==> src/rtl/cbfp_pkg.sv <==
// Shared constants, types and the shift rule for the CBFP block-exponent detector.
package cbfp_pkg;

    localparam int DEF_DATA_WIDTH = 23;
    localparam int DEF_OUT_WIDTH  = 16;
    localparam int DEF_MAG_WIDTH  = $clog2(DEF_DATA_WIDTH);

    typedef logic [DEF_MAG_WIDTH-1:0] mag_t;

    // Right shift that brings a block with magnitude index mag into out_width signed bits.
    function automatic int calc_shift(input int mag, input int out_width);
        return (mag + 2 > out_width) ? (mag + 2 - out_width) : 0;
    endfunction

endpackage

==> src/rtl/cbfp_block_exp_if.sv <==
// Beat input and block-result bundle between a butterfly stage and the CBFP detector.
interface cbfp_block_exp_if
    import cbfp_pkg::*;
#(
    parameter int DATA_WIDTH = DEF_DATA_WIDTH,
    parameter int LANES      = 16,
    parameter int MAG_WIDTH  = $clog2(DATA_WIDTH)
);
    logic                              in_valid;
    logic                              in_sop;
    logic [LANES-1:0][DATA_WIDTH-1:0]  din_re;
    logic [LANES-1:0][DATA_WIDTH-1:0]  din_im;
    logic                              out_valid;
    logic [MAG_WIDTH-1:0]              blk_mag;
    logic [MAG_WIDTH-1:0]              blk_shift;
    logic                              blk_zero;
    logic                              err_sop;

    modport master (
        output in_valid, in_sop, din_re, din_im,
        input  out_valid, blk_mag, blk_shift, blk_zero, err_sop
    );

    modport slave (
        input  in_valid, in_sop, din_re, din_im,
        output out_valid, blk_mag, blk_shift, blk_zero, err_sop
    );

endinterface

==> src/rtl/cbfp_lzc.sv <==
// Magnitude index of one signed component: top differing bit below the sign, no negation adder.
module cbfp_lzc
    import cbfp_pkg::*;
#(
    parameter int DATA_WIDTH = DEF_DATA_WIDTH,
    parameter int MAG_WIDTH  = $clog2(DATA_WIDTH)
) (
    input  logic [DATA_WIDTH-1:0] x,
    output logic [MAG_WIDTH-1:0]  mag,
    output logic                  nz
);

    logic [DATA_WIDTH-2:0] diff;

    // NOTE: every signal driven here gets a default before any conditional, so no latch is inferred.
    always_comb begin
        diff = x[DATA_WIDTH-2:0] ^ {(DATA_WIDTH-1){x[DATA_WIDTH-1]}};
        nz   = |diff;
        mag  = '0;
        for (int i = 0; i < DATA_WIDTH - 1; i++) begin
            if (diff[i]) mag = MAG_WIDTH'(i);
        end
    end

endmodule

==> src/rtl/cbfp_block_exp.sv <==
// Pipelined block-exponent detector: lane max tree + beat counter (stage 1), block accumulator
// and result registers (stage 2).
module cbfp_block_exp
    import cbfp_pkg::*;
#(
    parameter int DATA_WIDTH = DEF_DATA_WIDTH,
    parameter int LANES      = 16,
    parameter int BLOCK_LEN  = 64,
    parameter int OUT_WIDTH  = DEF_OUT_WIDTH,
    parameter int MAG_WIDTH  = $clog2(DATA_WIDTH)
) (
    input logic             clk,
    input logic             rstn,
    cbfp_block_exp_if.slave bus
);

    localparam int BEATS = BLOCK_LEN / LANES;
    localparam int CNT_W = (BEATS > 1) ? $clog2(BEATS) : 1;
    localparam logic [CNT_W-1:0] LAST_CNT = CNT_W'(BEATS - 1);

    logic [MAG_WIDTH-1:0] re_mag [LANES];
    logic [MAG_WIDTH-1:0] im_mag [LANES];
    logic [LANES-1:0]     re_nz;
    logic [LANES-1:0]     im_nz;

    for (genvar i = 0; i < LANES; i++) begin : g_lane
        cbfp_lzc #(.DATA_WIDTH(DATA_WIDTH), .MAG_WIDTH(MAG_WIDTH)) u_re (
            .x(bus.din_re[i]), .mag(re_mag[i]), .nz(re_nz[i])
        );
        cbfp_lzc #(.DATA_WIDTH(DATA_WIDTH), .MAG_WIDTH(MAG_WIDTH)) u_im (
            .x(bus.din_im[i]), .mag(im_mag[i]), .nz(im_nz[i])
        );
    end

    logic [MAG_WIDTH-1:0] beat_mag;
    logic                 beat_nz;

    always_comb begin
        beat_mag = '0;
        for (int i = 0; i < LANES; i++) begin
            if (re_mag[i] > beat_mag) beat_mag = re_mag[i];
            if (im_mag[i] > beat_mag) beat_mag = im_mag[i];
        end
        beat_nz = |{re_nz, im_nz};
    end

    // An sop or a zero count starts a block; pos is where this beat lands in it.
    logic [CNT_W-1:0] cnt, pos, cnt_next;
    logic             blk_start, beat_last, sop_err;

    always_comb begin
        blk_start = bus.in_sop || (cnt == '0);
        pos       = blk_start ? '0 : cnt;
        beat_last = (pos == LAST_CNT);
        cnt_next  = beat_last ? '0 : pos + CNT_W'(1);
        sop_err   = bus.in_valid && bus.in_sop && (cnt != '0);
    end

    logic                 s1_valid, s1_first, s1_last, s1_nz, err_q;
    logic [MAG_WIDTH-1:0] s1_mag;

    // NOTE: sequential state uses non-blocking assignments so every register samples pre-edge values.
    always_ff @(posedge clk or negedge rstn) begin
        if (!rstn) begin
            cnt      <= '0;
            s1_valid <= 1'b0;
            s1_first <= 1'b0;
            s1_last  <= 1'b0;
            s1_nz    <= 1'b0;
            s1_mag   <= '0;
            err_q    <= 1'b0;
        end else begin
            s1_valid <= bus.in_valid;
            err_q    <= sop_err;
            if (bus.in_valid) begin
                cnt      <= cnt_next;
                s1_first <= blk_start;
                s1_last  <= beat_last;
                s1_mag   <= beat_mag;
                s1_nz    <= beat_nz;
            end
        end
    end

    // A first beat ignores the accumulator, which is how partial blocks are dropped.
    logic [MAG_WIDTH-1:0] acc_mag, merged_mag, merged_shift;
    logic                 acc_nz, merged_nz;

    always_comb begin
        merged_mag   = (s1_first || (s1_mag > acc_mag)) ? s1_mag : acc_mag;
        merged_nz    = s1_nz || (!s1_first && acc_nz);
        merged_shift = MAG_WIDTH'(calc_shift(int'(merged_mag), OUT_WIDTH));
    end

    logic                 out_valid_q, blk_zero_q;
    logic [MAG_WIDTH-1:0] blk_mag_q, blk_shift_q;

    always_ff @(posedge clk or negedge rstn) begin
        if (!rstn) begin
            acc_mag     <= '0;
            acc_nz      <= 1'b0;
            out_valid_q <= 1'b0;
            blk_mag_q   <= '0;
            blk_shift_q <= '0;
            blk_zero_q  <= 1'b1;
        end else begin
            out_valid_q <= s1_valid && s1_last;
            if (s1_valid) begin
                acc_mag <= merged_mag;
                acc_nz  <= merged_nz;
            end
            if (s1_valid && s1_last) begin
                blk_mag_q   <= merged_mag;
                blk_shift_q <= merged_shift;
                blk_zero_q  <= !merged_nz;
            end
        end
    end

    assign bus.out_valid = out_valid_q;
    assign bus.blk_mag   = blk_mag_q;
    assign bus.blk_shift = blk_shift_q;
    assign bus.blk_zero  = blk_zero_q;
    assign bus.err_sop   = err_q;

endmodule

==> src/flat_wrapper.sv <==
// flat-port wrapper written by rule: the top's interface ports become plain ports
module cbfp_block_exp_flat import cbfp_pkg::*;
#(
    parameter int DATA_WIDTH = DEF_DATA_WIDTH,
    parameter int LANES      = 16,
    parameter int BLOCK_LEN  = 64,
    parameter int OUT_WIDTH  = DEF_OUT_WIDTH,
    parameter int MAG_WIDTH  = $clog2(DATA_WIDTH)
)
  (clk, rstn, bus_in_valid, bus_in_sop, bus_din_re, bus_din_im, bus_out_valid, bus_blk_mag, bus_blk_shift, bus_blk_zero, bus_err_sop);
  cbfp_block_exp_if #(.DATA_WIDTH(DATA_WIDTH), .LANES(LANES), .MAG_WIDTH(MAG_WIDTH)) bus_i ();
  input logic clk;
  input logic rstn;
  input wire logic [$bits(bus_i.in_valid)-1:0] bus_in_valid;
  input wire logic [$bits(bus_i.in_sop)-1:0] bus_in_sop;
  input wire logic [$bits(bus_i.din_re)-1:0] bus_din_re;
  input wire logic [$bits(bus_i.din_im)-1:0] bus_din_im;
  output wire logic [$bits(bus_i.out_valid)-1:0] bus_out_valid;
  output wire logic [$bits(bus_i.blk_mag)-1:0] bus_blk_mag;
  output wire logic [$bits(bus_i.blk_shift)-1:0] bus_blk_shift;
  output wire logic [$bits(bus_i.blk_zero)-1:0] bus_blk_zero;
  output wire logic [$bits(bus_i.err_sop)-1:0] bus_err_sop;
  assign bus_i.in_valid = bus_in_valid;
  assign bus_i.in_sop = bus_in_sop;
  assign bus_i.din_re = bus_din_re;
  assign bus_i.din_im = bus_din_im;
  assign bus_out_valid = bus_i.out_valid;
  assign bus_blk_mag = bus_i.blk_mag;
  assign bus_blk_shift = bus_i.blk_shift;
  assign bus_blk_zero = bus_i.blk_zero;
  assign bus_err_sop = bus_i.err_sop;
  cbfp_block_exp #(.DATA_WIDTH(DATA_WIDTH), .LANES(LANES), .BLOCK_LEN(BLOCK_LEN), .OUT_WIDTH(OUT_WIDTH), .MAG_WIDTH(MAG_WIDTH)) u_core (.clk(clk), .rstn(rstn), .bus(bus_i));
endmodule
==> config.mk <==
export PLATFORM = ihp-sg13g2
export DESIGN_NAME = cbfp_block_exp_flat
export DESIGN_NICKNAME = d
export VERILOG_FILES = /design/src/rtl/cbfp_pkg.sv /design/src/rtl/cbfp_block_exp_if.sv /design/src/rtl/cbfp_lzc.sv /design/src/rtl/cbfp_block_exp.sv /design/src/flat_wrapper.sv
export SDC_FILE = /design/constraint.sdc
export NUM_CORES = 1
export LEC_CHECK = 0
export BUFFER_PORTS_ARGS = -buffer_cell sg13g2_buf_2
export CAP_MARGIN = 15
export CELL_PAD_IN_SITES_DETAIL_PLACEMENT = 1
export CELL_PAD_IN_SITES_GLOBAL_PLACEMENT = 1
export CORE_MARGIN = 25
export CORE_UTILIZATION = 30
export CTS_BUF_LIST = sg13g2_buf_16
export CTS_CLUSTER_DIAMETER = 40
export DETAILED_ROUTE_END_ITERATION = 6
export GPL_TIMING_DRIVEN = 0
export PLACE_DENSITY_LB_ADDON = 0.1
export SETUP_SLACK_MARGIN = 0.15
export SLEW_MARGIN = 20
export SYNTH_ARGS = -nofsm -noshare
export SYNTH_HDL_FRONTEND = slang
export SYNTH_HIERARCHICAL = 1
export SYNTH_SLANG_ARGS = --single-unit
==> constraint.sdc <==
create_clock -name clk -period 31.3 [get_ports clk]
set_input_delay 3.13 -clock clk [delete_from_list [all_inputs] [get_ports clk]]
set_output_delay 3.13 -clock clk [all_outputs]
set_load 0.1 [all_outputs]
==> flow_results.xml, run 1 <==
<?xml version="1.0" encoding="UTF-8"?>
<metrics>
  <group name="global_route">
    <metric name="global_route.overflow_total" unit="">0</metric>
    <metric name="number_of_global_route_vias_before_repair" unit="">44000</metric>
    <metric name="total_routing_usage_gr" unit="%">10.6</metric>
    <metric name="antenna_found_initial" unit="">17</metric>
    <metric name="grt_pass1_wl" unit="µm">311000</metric>
    <metric name="grt_start_max_net_pins" unit="">9</metric>
  </group>
  <group name="min_path">
    <metric name="hp-class" unit="">register to register</metric>
  </group>
  <group name="clock_tree">
    <metric name="cts-buffers-inserted" unit="">9</metric>
    <metric name="holdBufCountCts" unit="">0</metric>
    <metric name="depth_of_the_cts_h_tree" unit="">3</metric>
    <metric name="cts-root-to-sink-buffers" unit="">2</metric>
    <metric name="clock-root-buffer" unit="">sg13g2_buf_16</metric>
    <metric name="cts_tree" unit="">done</metric>
    <metric name="postCtsSetupBuffers" unit="">0</metric>
    <metric name="post_cts_resized" unit="">0</metric>
    <metric name="cts_num_sinks" unit="">30</metric>
    <metric name="worst_setup_hold_path_clk_slew" unit="ps">20</metric>
    <metric name="clock_latency" unit="ps">160</metric>
  </group>
  <group name="synth">
    <metric name="yosysWarningCount" unit="">36</metric>
    <metric name="synth-seq-cells" unit="">30</metric>
    <metric name="yosys.cell_types.count" unit="">42</metric>
    <metric name="seq_total_area_yosys" unit="%">2.49</metric>
    <metric name="synth.net_count" unit="">6283</metric>
    <metric name="ys_dominant_reg_cell" unit="">sg13g2_dfrbpq_1</metric>
    <metric name="netlist_area" unit="µm²">59000</metric>
    <metric name="average_size_of_a_mapped_cell" unit="µm²">10.6</metric>
    <metric name="number_of_cells_produced_by_synthesis" unit="">5543</metric>
  </group>
  <group name="die">
    <metric name="number_of_cell_rows" unit="">116</metric>
    <metric name="core" unit="µm²">194000</metric>
    <metric name="chipWidth" unit="µm">494</metric>
    <metric name="starting_density" unit="%">30.4</metric>
    <metric name="nWellTaps" unit="">0</metric>
    <metric name="io-pin-count" unit="">753</metric>
    <metric name="die_area" unit="µm²">244000</metric>
    <metric name="die-height" unit="µm">494</metric>
  </group>
  <group name="timing">
    <metric name="final.setup_skew" unit="ps">4.02</metric>
    <metric name="timing_max_transition_violations_final" unit="">0</metric>
    <metric name="worst_slew_margin_rel" unit="%">67.9</metric>
    <metric name="total_setup_violations_reported_at_the_end_of_the_flow" unit="">0</metric>
    <metric name="finalCriticalPeriod" unit="ps">23990</metric>
    <metric name="setup_total_negative_slack" unit="ps">0</metric>
    <metric name="clock.fmax" unit="MHz">41.7</metric>
    <metric name="finalCritPeriodShare" unit="%">76.6</metric>
    <metric name="max_slew.worst_pin.slew" unit="ps">805</metric>
    <metric name="hold_violations" unit="">0</metric>
    <metric name="rsz0062_at_grt" unit="">no</metric>
    <metric name="drv_fanout" unit="">0</metric>
  </group>
  <group name="route">
    <metric name="remaining_drc_errors" unit="">0</metric>
    <metric name="drt_iter0_drc" unit="">2260</metric>
    <metric name="route.antenna.remaining_nets" unit="">0</metric>
    <metric name="drt_wl_total" unit="µm">209000</metric>
    <metric name="dr_wl_metal3" unit="µm">95800</metric>
    <metric name="vias" unit="">42000</metric>
    <metric name="wl_metal2" unit="µm">109000</metric>
    <metric name="route.detailed.vias_per_inst" unit="">6.55</metric>
    <metric name="routed_wire_length_per_instance" unit="µm">32.6</metric>
    <metric name="wl_metal4" unit="µm">4070</metric>
    <metric name="drt-pass1-iter-count" unit="">5</metric>
  </group>
  <group name="setup_path">
    <metric name="critical_path_peak_fanout" unit="">8</metric>
    <metric name="timing.critical_path.to_type" unit="">register</metric>
    <metric name="worstPathRequired" unit="ps">31340</metric>
    <metric name="slowest_delay" unit="ps">250</metric>
    <metric name="path_class" unit="">primary input to register</metric>
    <metric name="cp.arrival" unit="ps">24030</metric>
    <metric name="critPathSlowestCell" unit="">sg13g2_nand4_1</metric>
    <metric name="worstPathBufferInverterCount" unit="">62</metric>
    <metric name="category_of_cells_accounting_for_the_largest_share_of_critical_path_delay" unit="">buffers and inverters</metric>
    <metric name="worstSetupStartpointType" unit="">primary input</metric>
  </group>
  <group name="cells_and_area">
    <metric name="drive_above_1_share" unit="%">22.0</metric>
    <metric name="area_delta_synth_final" unit="%">13.5</metric>
    <metric name="most_frequent_standard_cell_in_the_layout_excluding_fill_and_tap_cells" unit="">sg13g2_buf_2</metric>
    <metric name="number_of_nets_in_the_layout" unit="">7151</metric>
    <metric name="most-common-layout-cells" unit="">sg13g2_buf_2 (848), sg13g2_nor2_1 (585), sg13g2_nand2_1 (484)</metric>
    <metric name="fill_cells" unit="">15500</metric>
    <metric name="final-instance-count-excl-fill" unit="">6412</metric>
  </group>
  <group name="place">
    <metric name="gp_congestion" unit="">0.590</metric>
    <metric name="io_buffer_count" unit="">720</metric>
    <metric name="post-dp-hpwl" unit="µm">186000</metric>
    <metric name="post-place-cells" unit="">6400</metric>
  </group>
  <group name="flow_run">
    <metric name="maxCapViolCount" unit="">0</metric>
  </group>
  <group name="status">
    <metric name="run_status" unit="">complete, no violations</metric>
  </group>
</metrics>
[per-stage QoR]
| stage | setup slack [ps] | hold WS [ps] | instance area (µm²) | util [%] |
|---|---|---|---|---|
| 2_1_floorplan | 12230 | 263 | 59000 | - |
| 3_3_place_gp | 9700 | 274 | 65500 | 33.7 |
| 3_5_place_dp | 7250 | 278 | 66500 | 34.3 |
| 4_1_cts | 7340 | 284 | 67000 | 34.5 |
| 5_1_grt | 5510 | 297 | 67000 | 34.5 |
| 6_report | 7310 | 278 | 67000 | 34.5 |
[kinds of logic after synthesis]
| group | Yosys count | share of synthesized area (%) |
|---|---|---|
| simple gates | 3101 | 51.1 |
| compound gates | 1477 | 26.5 |
| buf+inv | 773 | 15.2 |
| mux | 115 | 3.55 |
| xor+xnor | 47 | 1.16 |
| flops | 30 | 2.49 |
[worst paths after layout]
check                                             start                      end  slack, ps  cells past startpoint
worst max-delay path                     bus_din_im[22]         u_core/s1_mag[2]       7310                    155
worst min-delay path            u_core/bus.blk_shift[1]  u_core/bus.blk_shift[1]        280                      2
worst max register to register        u_core/acc_mag[3]  u_core/bus.blk_shift[0]      29650                     11
worst min register to register  u_core/bus.blk_shift[1]  u_core/bus.blk_shift[1]        280                      2
max in group asynchronous                          rstn        u_core/acc_mag[3]      27420                      4
min in group asynchronous                          rstn     u_core/bus.out_valid       3310                      2
[per-layer routing]
layer	global-route usage, %	share of wire, %
Metal5	0	0.12
Metal2	25.0	52
Metal3	17.7	46
Metal4	0.202	1.9
[cell usage after synthesis, types with 53 or more instances]
master	n	area [µm²]
sg13g2_inv_1	349	1900
sg13g2_nor3_1	255	2310
sg13g2_a21oi_1	405	3670
sg13g2_buf_1	124	900
sg13g2_nor4_1	74	806
sg13g2_a221oi_1	180	2610
sg13g2_mux2_1	110	2000
sg13g2_a22oi_1	292	3170
sg13g2_or2_1	73	662
sg13g2_buf_16	66	2990
sg13g2_nand2_1	484	3510
sg13g2_and2_1	248	2250
sg13g2_buf_8	53	1250
sg13g2_a21o_1	177	2250
sg13g2_nand2b_1	274	2490
sg13g2_and3_1	166	2110
sg13g2_nor3_2	166	2710
sg13g2_nor4_2	73	1590
sg13g2_nor2_1	585	4250
sg13g2_nor2_2	66	719
sg13g2_nand3_1	187	1700
sg13g2_nand4_1	121	1320
sg13g2_buf_2	128	1160
sg13g2_nor2b_1	152	1380
sg13g2_and4_1	53	769
sg13g2_o21ai_1	402	3650
[registers in the layout, indices dropped and copies added, names as in the netlist, 2 cells and up]
register              cells
u_core/acc_mag            5
u_core/bus.blk_mag        5
u_core/bus.blk_shift      5
u_core/cnt                2
u_core/s1_mag             5
[worst min-delay path, stage by stage (launching register included)]
cell and delay [ps]:
sg13g2_dfrbpq_1 170, sg13g2_nand2_1 40, sg13g2_o21ai_1 40
[final cells by class]
| type | count | area (µm²) | area share [%] |
|---|---|---|---|
| timing repair buffer | 857 | 7530 | 11.2 |
| inverter | 350 | 1910 | 2.85 |
| sequential | 30 | 1470 | 2.19 |
| antenna | 1 | 5.44 | 0.00813 |
| buffer | 423 | 7060 | 10.5 |
| clock buffer | 9 | 408 | 0.610 |
| clock inverter | 2 | 10.9 | 0.0163 |
| multi-input combinational | 4740 | 48600 | 72.5 |
Power of run 1 is not shown: default switching activity piles up to over one toggle a cycle in this logic, so the estimate is an artifact.
==> run 2: changes to the inputs <==
ABC_AREA = 1   (was unset)
clock period = 22.6 ns   (was 31.3 ns; I/O delays follow)
==> run 2 against run 1 <==
  * Worst setup slack worse by 5700 ps
  * Non-clock buffer count down 153
  * Final area shrank 26%
  * Wire length shrank 37%
  * Worst hold slack better by 12 ps
  * Sequential cell count did not move
  * Cell count down 21%
  * Highest routed layer is now Metal4
==> flow_results.xml, run 2 <==
<?xml version="1.0" encoding="UTF-8"?>
<metrics>
  <group name="synth">
    <metric name="yosysMostFrequentCell" unit="">sg13g2_nand2_1</metric>
    <metric name="ys_dominant_reg_cell" unit="">sg13g2_dfrbpq_1</metric>
    <metric name="yosys.cell_types.count" unit="">29</metric>
    <metric name="biggest_area_contributors_in_the_synthesized_netlist" unit="">sg13g2_nand2_1 (25%), sg13g2_xnor2_1 (22%), sg13g2_nand3_1 (9.2%)</metric>
    <metric name="netlist_area" unit="µm²">39600</metric>
    <metric name="synth_comb_area_leader" unit="">simple AND/OR/NAND/NOR gates</metric>
    <metric name="synth.largest_area_cell" unit="">sg13g2_nand2_1</metric>
    <metric name="synth-compound-area-share" unit="%">9.69</metric>
    <metric name="seq_total_area_yosys" unit="%">3.71</metric>
    <metric name="yosysWarningCount" unit="">36</metric>
    <metric name="post_synth_mux_area_share" unit="%">0</metric>
    <metric name="number_of_cells_produced_by_synthesis" unit="">4080</metric>
    <metric name="synth-simple-area-share" unit="%">52.5</metric>
    <metric name="area_fraction_of_the_dominant_cell_type_after_synthesis" unit="%">24.8</metric>
    <metric name="ys_top_cells_by_count" unit="">sg13g2_nand2_1 (1355), sg13g2_xnor2_1 (609), sg13g2_nand3_1 (403)</metric>
    <metric name="average_size_of_a_mapped_cell" unit="µm²">9.72</metric>
    <metric name="synth-seq-cells" unit="">30</metric>
    <metric name="synthXorXnorAreaFrac" unit="%">23.5</metric>
    <metric name="synth.net_count" unit="">4820</metric>
  </group>
  <group name="die">
    <metric name="chipWidth" unit="µm">414</metric>
    <metric name="core" unit="µm²">130000</metric>
    <metric name="io-pin-count" unit="">753</metric>
    <metric name="number_of_cell_rows" unit="">95</metric>
    <metric name="die_area" unit="µm²">171000</metric>
    <metric name="nWellTaps" unit="">0</metric>
    <metric name="starting_density" unit="%">30.4</metric>
    <metric name="die-height" unit="µm">414</metric>
  </group>
  <group name="clock_tree">
    <metric name="clock_latency" unit="ps">160</metric>
    <metric name="holdBufCountCts" unit="">0</metric>
    <metric name="clock-root-buffer" unit="">sg13g2_buf_16</metric>
    <metric name="worst_setup_hold_path_clk_slew" unit="ps">20</metric>
    <metric name="depth_of_the_cts_h_tree" unit="">3</metric>
    <metric name="cts_num_sinks" unit="">30</metric>
    <metric name="cts-root-to-sink-buffers" unit="">2</metric>
    <metric name="cts-buffers-inserted" unit="">9</metric>
    <metric name="cts_tree" unit="">done</metric>
  </group>
  <group name="global_route">
    <metric name="global_route.overflow_total" unit="">0</metric>
    <metric name="antenna_found_initial" unit="">0</metric>
    <metric name="grt_start_max_net_pins" unit="">9</metric>
    <metric name="grt_pass1_wl" unit="µm">191000</metric>
    <metric name="number_of_global_route_vias_before_repair" unit="">28900</metric>
    <metric name="total_routing_usage_gr" unit="%">9.43</metric>
  </group>
  <group name="route">
    <metric name="vias" unit="">26800</metric>
    <metric name="drt_wl_total" unit="µm">131000</metric>
    <metric name="route.antenna.remaining_nets" unit="">0</metric>
    <metric name="route.detailed.vias_per_inst" unit="">5.26</metric>
    <metric name="drt_iter0_drc" unit="">846</metric>
    <metric name="drt-pass1-iter-count" unit="">5</metric>
    <metric name="remaining_drc_errors" unit="">0</metric>
    <metric name="routed_wire_length_per_instance" unit="µm">25.8</metric>
  </group>
  <group name="timing">
    <metric name="clock.fmax" unit="MHz">47.7</metric>
    <metric name="timing.hold.ws" unit="ps">291</metric>
    <metric name="timing_max_transition_violations_final" unit="">0</metric>
    <metric name="setup_total_negative_slack" unit="ps">0</metric>
    <metric name="finalCriticalPeriod" unit="ps">20950</metric>
    <metric name="total_setup_violations_reported_at_the_end_of_the_flow" unit="">0</metric>
    <metric name="final.setup_skew" unit="ps">1.55</metric>
    <metric name="finalCritPeriodShare" unit="%">92.7</metric>
    <metric name="max_slew.worst_pin.slew" unit="ps">476</metric>
    <metric name="hold_violations" unit="">0</metric>
    <metric name="worst_slew_margin_rel" unit="%">81.0</metric>
    <metric name="rsz0062_at_grt" unit="">yes</metric>
    <metric name="drv_fanout" unit="">0</metric>
  </group>
  <group name="setup_path">
    <metric name="worstPathBufferInverterCount" unit="">50</metric>
    <metric name="critical_path_peak_fanout" unit="">8</metric>
    <metric name="category_of_cells_accounting_for_the_largest_share_of_critical_path_delay" unit="">simple AND/OR/NAND/NOR gates</metric>
    <metric name="critPathSlowestCell" unit="">sg13g2_o21ai_1</metric>
    <metric name="timing.critical_path.to_type" unit="">register</metric>
    <metric name="reg2regPathDepth" unit="">16</metric>
    <metric name="most_frequent_cell_on_the_critical_path" unit="">sg13g2_nand3_1</metric>
    <metric name="worstPathRequired" unit="ps">22640</metric>
    <metric name="cp.arrival" unit="ps">20990</metric>
    <metric name="slowest_delay" unit="ps">180</metric>
    <metric name="cp.depth" unit="">224</metric>
    <metric name="path_class" unit="">primary input to register</metric>
    <metric name="worstSetupStartpointType" unit="">primary input</metric>
  </group>
  <group name="place">
    <metric name="gp_congestion" unit="">0.623</metric>
    <metric name="post-dp-hpwl" unit="µm">120000</metric>
    <metric name="io_buffer_count" unit="">720</metric>
    <metric name="post-place-cells" unit="">4874</metric>
  </group>
  <group name="min_path">
    <metric name="min_delay_path_depth" unit="">2</metric>
    <metric name="hp-class" unit="">register to register</metric>
  </group>
  <group name="cells_and_area">
    <metric name="final-instance-count-excl-fill" unit="">5088</metric>
    <metric name="final-seq-area" unit="µm²">1470</metric>
    <metric name="area_delta_synth_final" unit="%">24.2</metric>
    <metric name="most_frequent_standard_cell_in_the_layout_excluding_fill_and_tap_cells" unit="">sg13g2_nand2_1</metric>
    <metric name="most-common-layout-cells" unit="">sg13g2_nand2_1 (1276), sg13g2_buf_2 (760), sg13g2_xnor2_1 (609)</metric>
    <metric name="multiInputGateArea" unit="µm²">34500</metric>
    <metric name="drive_above_1_share" unit="%">23.5</metric>
    <metric name="number_of_nets_in_the_layout" unit="">5828</metric>
    <metric name="fill_cells" unit="">10800</metric>
    <metric name="n_antenna_cell" unit="">0</metric>
  </group>
  <group name="status">
    <metric name="run_status" unit="">complete, no violations</metric>
  </group>
  <group name="flow_run">
    <metric name="maxCapViolCount" unit="">0</metric>
  </group>
</metrics>
==> run 2: cell types whose count changed in the layout (fill, tap and decap cells not counted), moves of 180 or more <==
cell,change
sg13g2_nand2_1,+792
sg13g2_nand2_2,+185
sg13g2_o21ai_1,-256
sg13g2_a221oi_1,-180
sg13g2_nand2b_1,-182
sg13g2_nor3_1,-255
sg13g2_xnor2_1,+571
sg13g2_nand3_1,+216
sg13g2_nor2_1,-242
sg13g2_a22oi_1,-288
sg13g2_a21oi_1,-275
==> run 2: cell type report <==
| type | count | share of cell area [%] |
|---|---|---|
| plain buffers | 130 | 5.23 |
| clock inverters | 2 | 0.0221 |
| flip-flops and latches | 30 | 2.99 |
| clock buffers | 9 | 0.829 |
| multi-input cells | 3618 | 70.0 |
| inverters | 302 | 3.36 |
| repair buffers | 997 | 17.5 |
==> run 2: per-stage QoR <==
| step | cell area (µm²) | setup WS (ps) | utilization (%) |
|---|---|---|---|
| 2_1_floorplan | 39600 | 4010 | - |
| 3_3_place_gp | 46200 | 1020 | 35.4 |
| 3_5_place_dp | 46700 | 549 | 35.8 |
| 4_1_cts | 47100 | 644 | 36.2 |
| 5_1_grt | 49200 | -345 | 37.8 |
| 6_report | 49200 | 1650 | 37.8 |
==> run 2: timing repair <==
item | 4_1_cts | 5_1_grt
gates resized for setup | 0 | 153
setup endpoints to repair | 0 | 4
setup buffers | 0 | 203
==> run 2: final timing paths <==
path | start | to | slack (ps)
max in group asynchronous | rstn | u_core/cnt[0] | 19580
min reg2reg | u_core/bus.blk_shift[3] | u_core/bus.blk_shift[3] | 290
max | bus_din_im[22] | u_core/s1_mag[1] | 1650
min in group asynchronous | rstn | u_core/bus.blk_shift[4] | 2460
min | u_core/bus.blk_shift[3] | u_core/bus.blk_shift[3] | 290
max reg2reg | u_core/s1_mag[4] | u_core/bus.blk_shift[2] | 20760
==> run 2: per-layer routing <==
metal | up-vias | share of wire [%] | track usage [%] | wire [µm]
Metal3 | 134 | 50 | 17.6 | 65300
Metal1 | 14800 | - | - | -
Metal4 | 0 | 0.70 | 0.0268 | 923
Metal2 | 11800 | 50 | 20.2 | 65300
Metal5 | - | 0 | 0 | 0
==> run 2: kinds of logic (layout without fill, tap and decap cells) <==
family,after synthesis,after routing
compound gates,380,380
simple gates,2597,2597
xor+xnor,641,641
flops,30,30
buf+inv,432,1440
==> run 2: tightest hold or removal path, cell delays in order, from the launching register on <==
cell and delay, ps:
sg13g2_dfrbpq_1 170, sg13g2_nand2_1 40, sg13g2_o21ai_1 40
Power of run 2 is left out for the same reason.
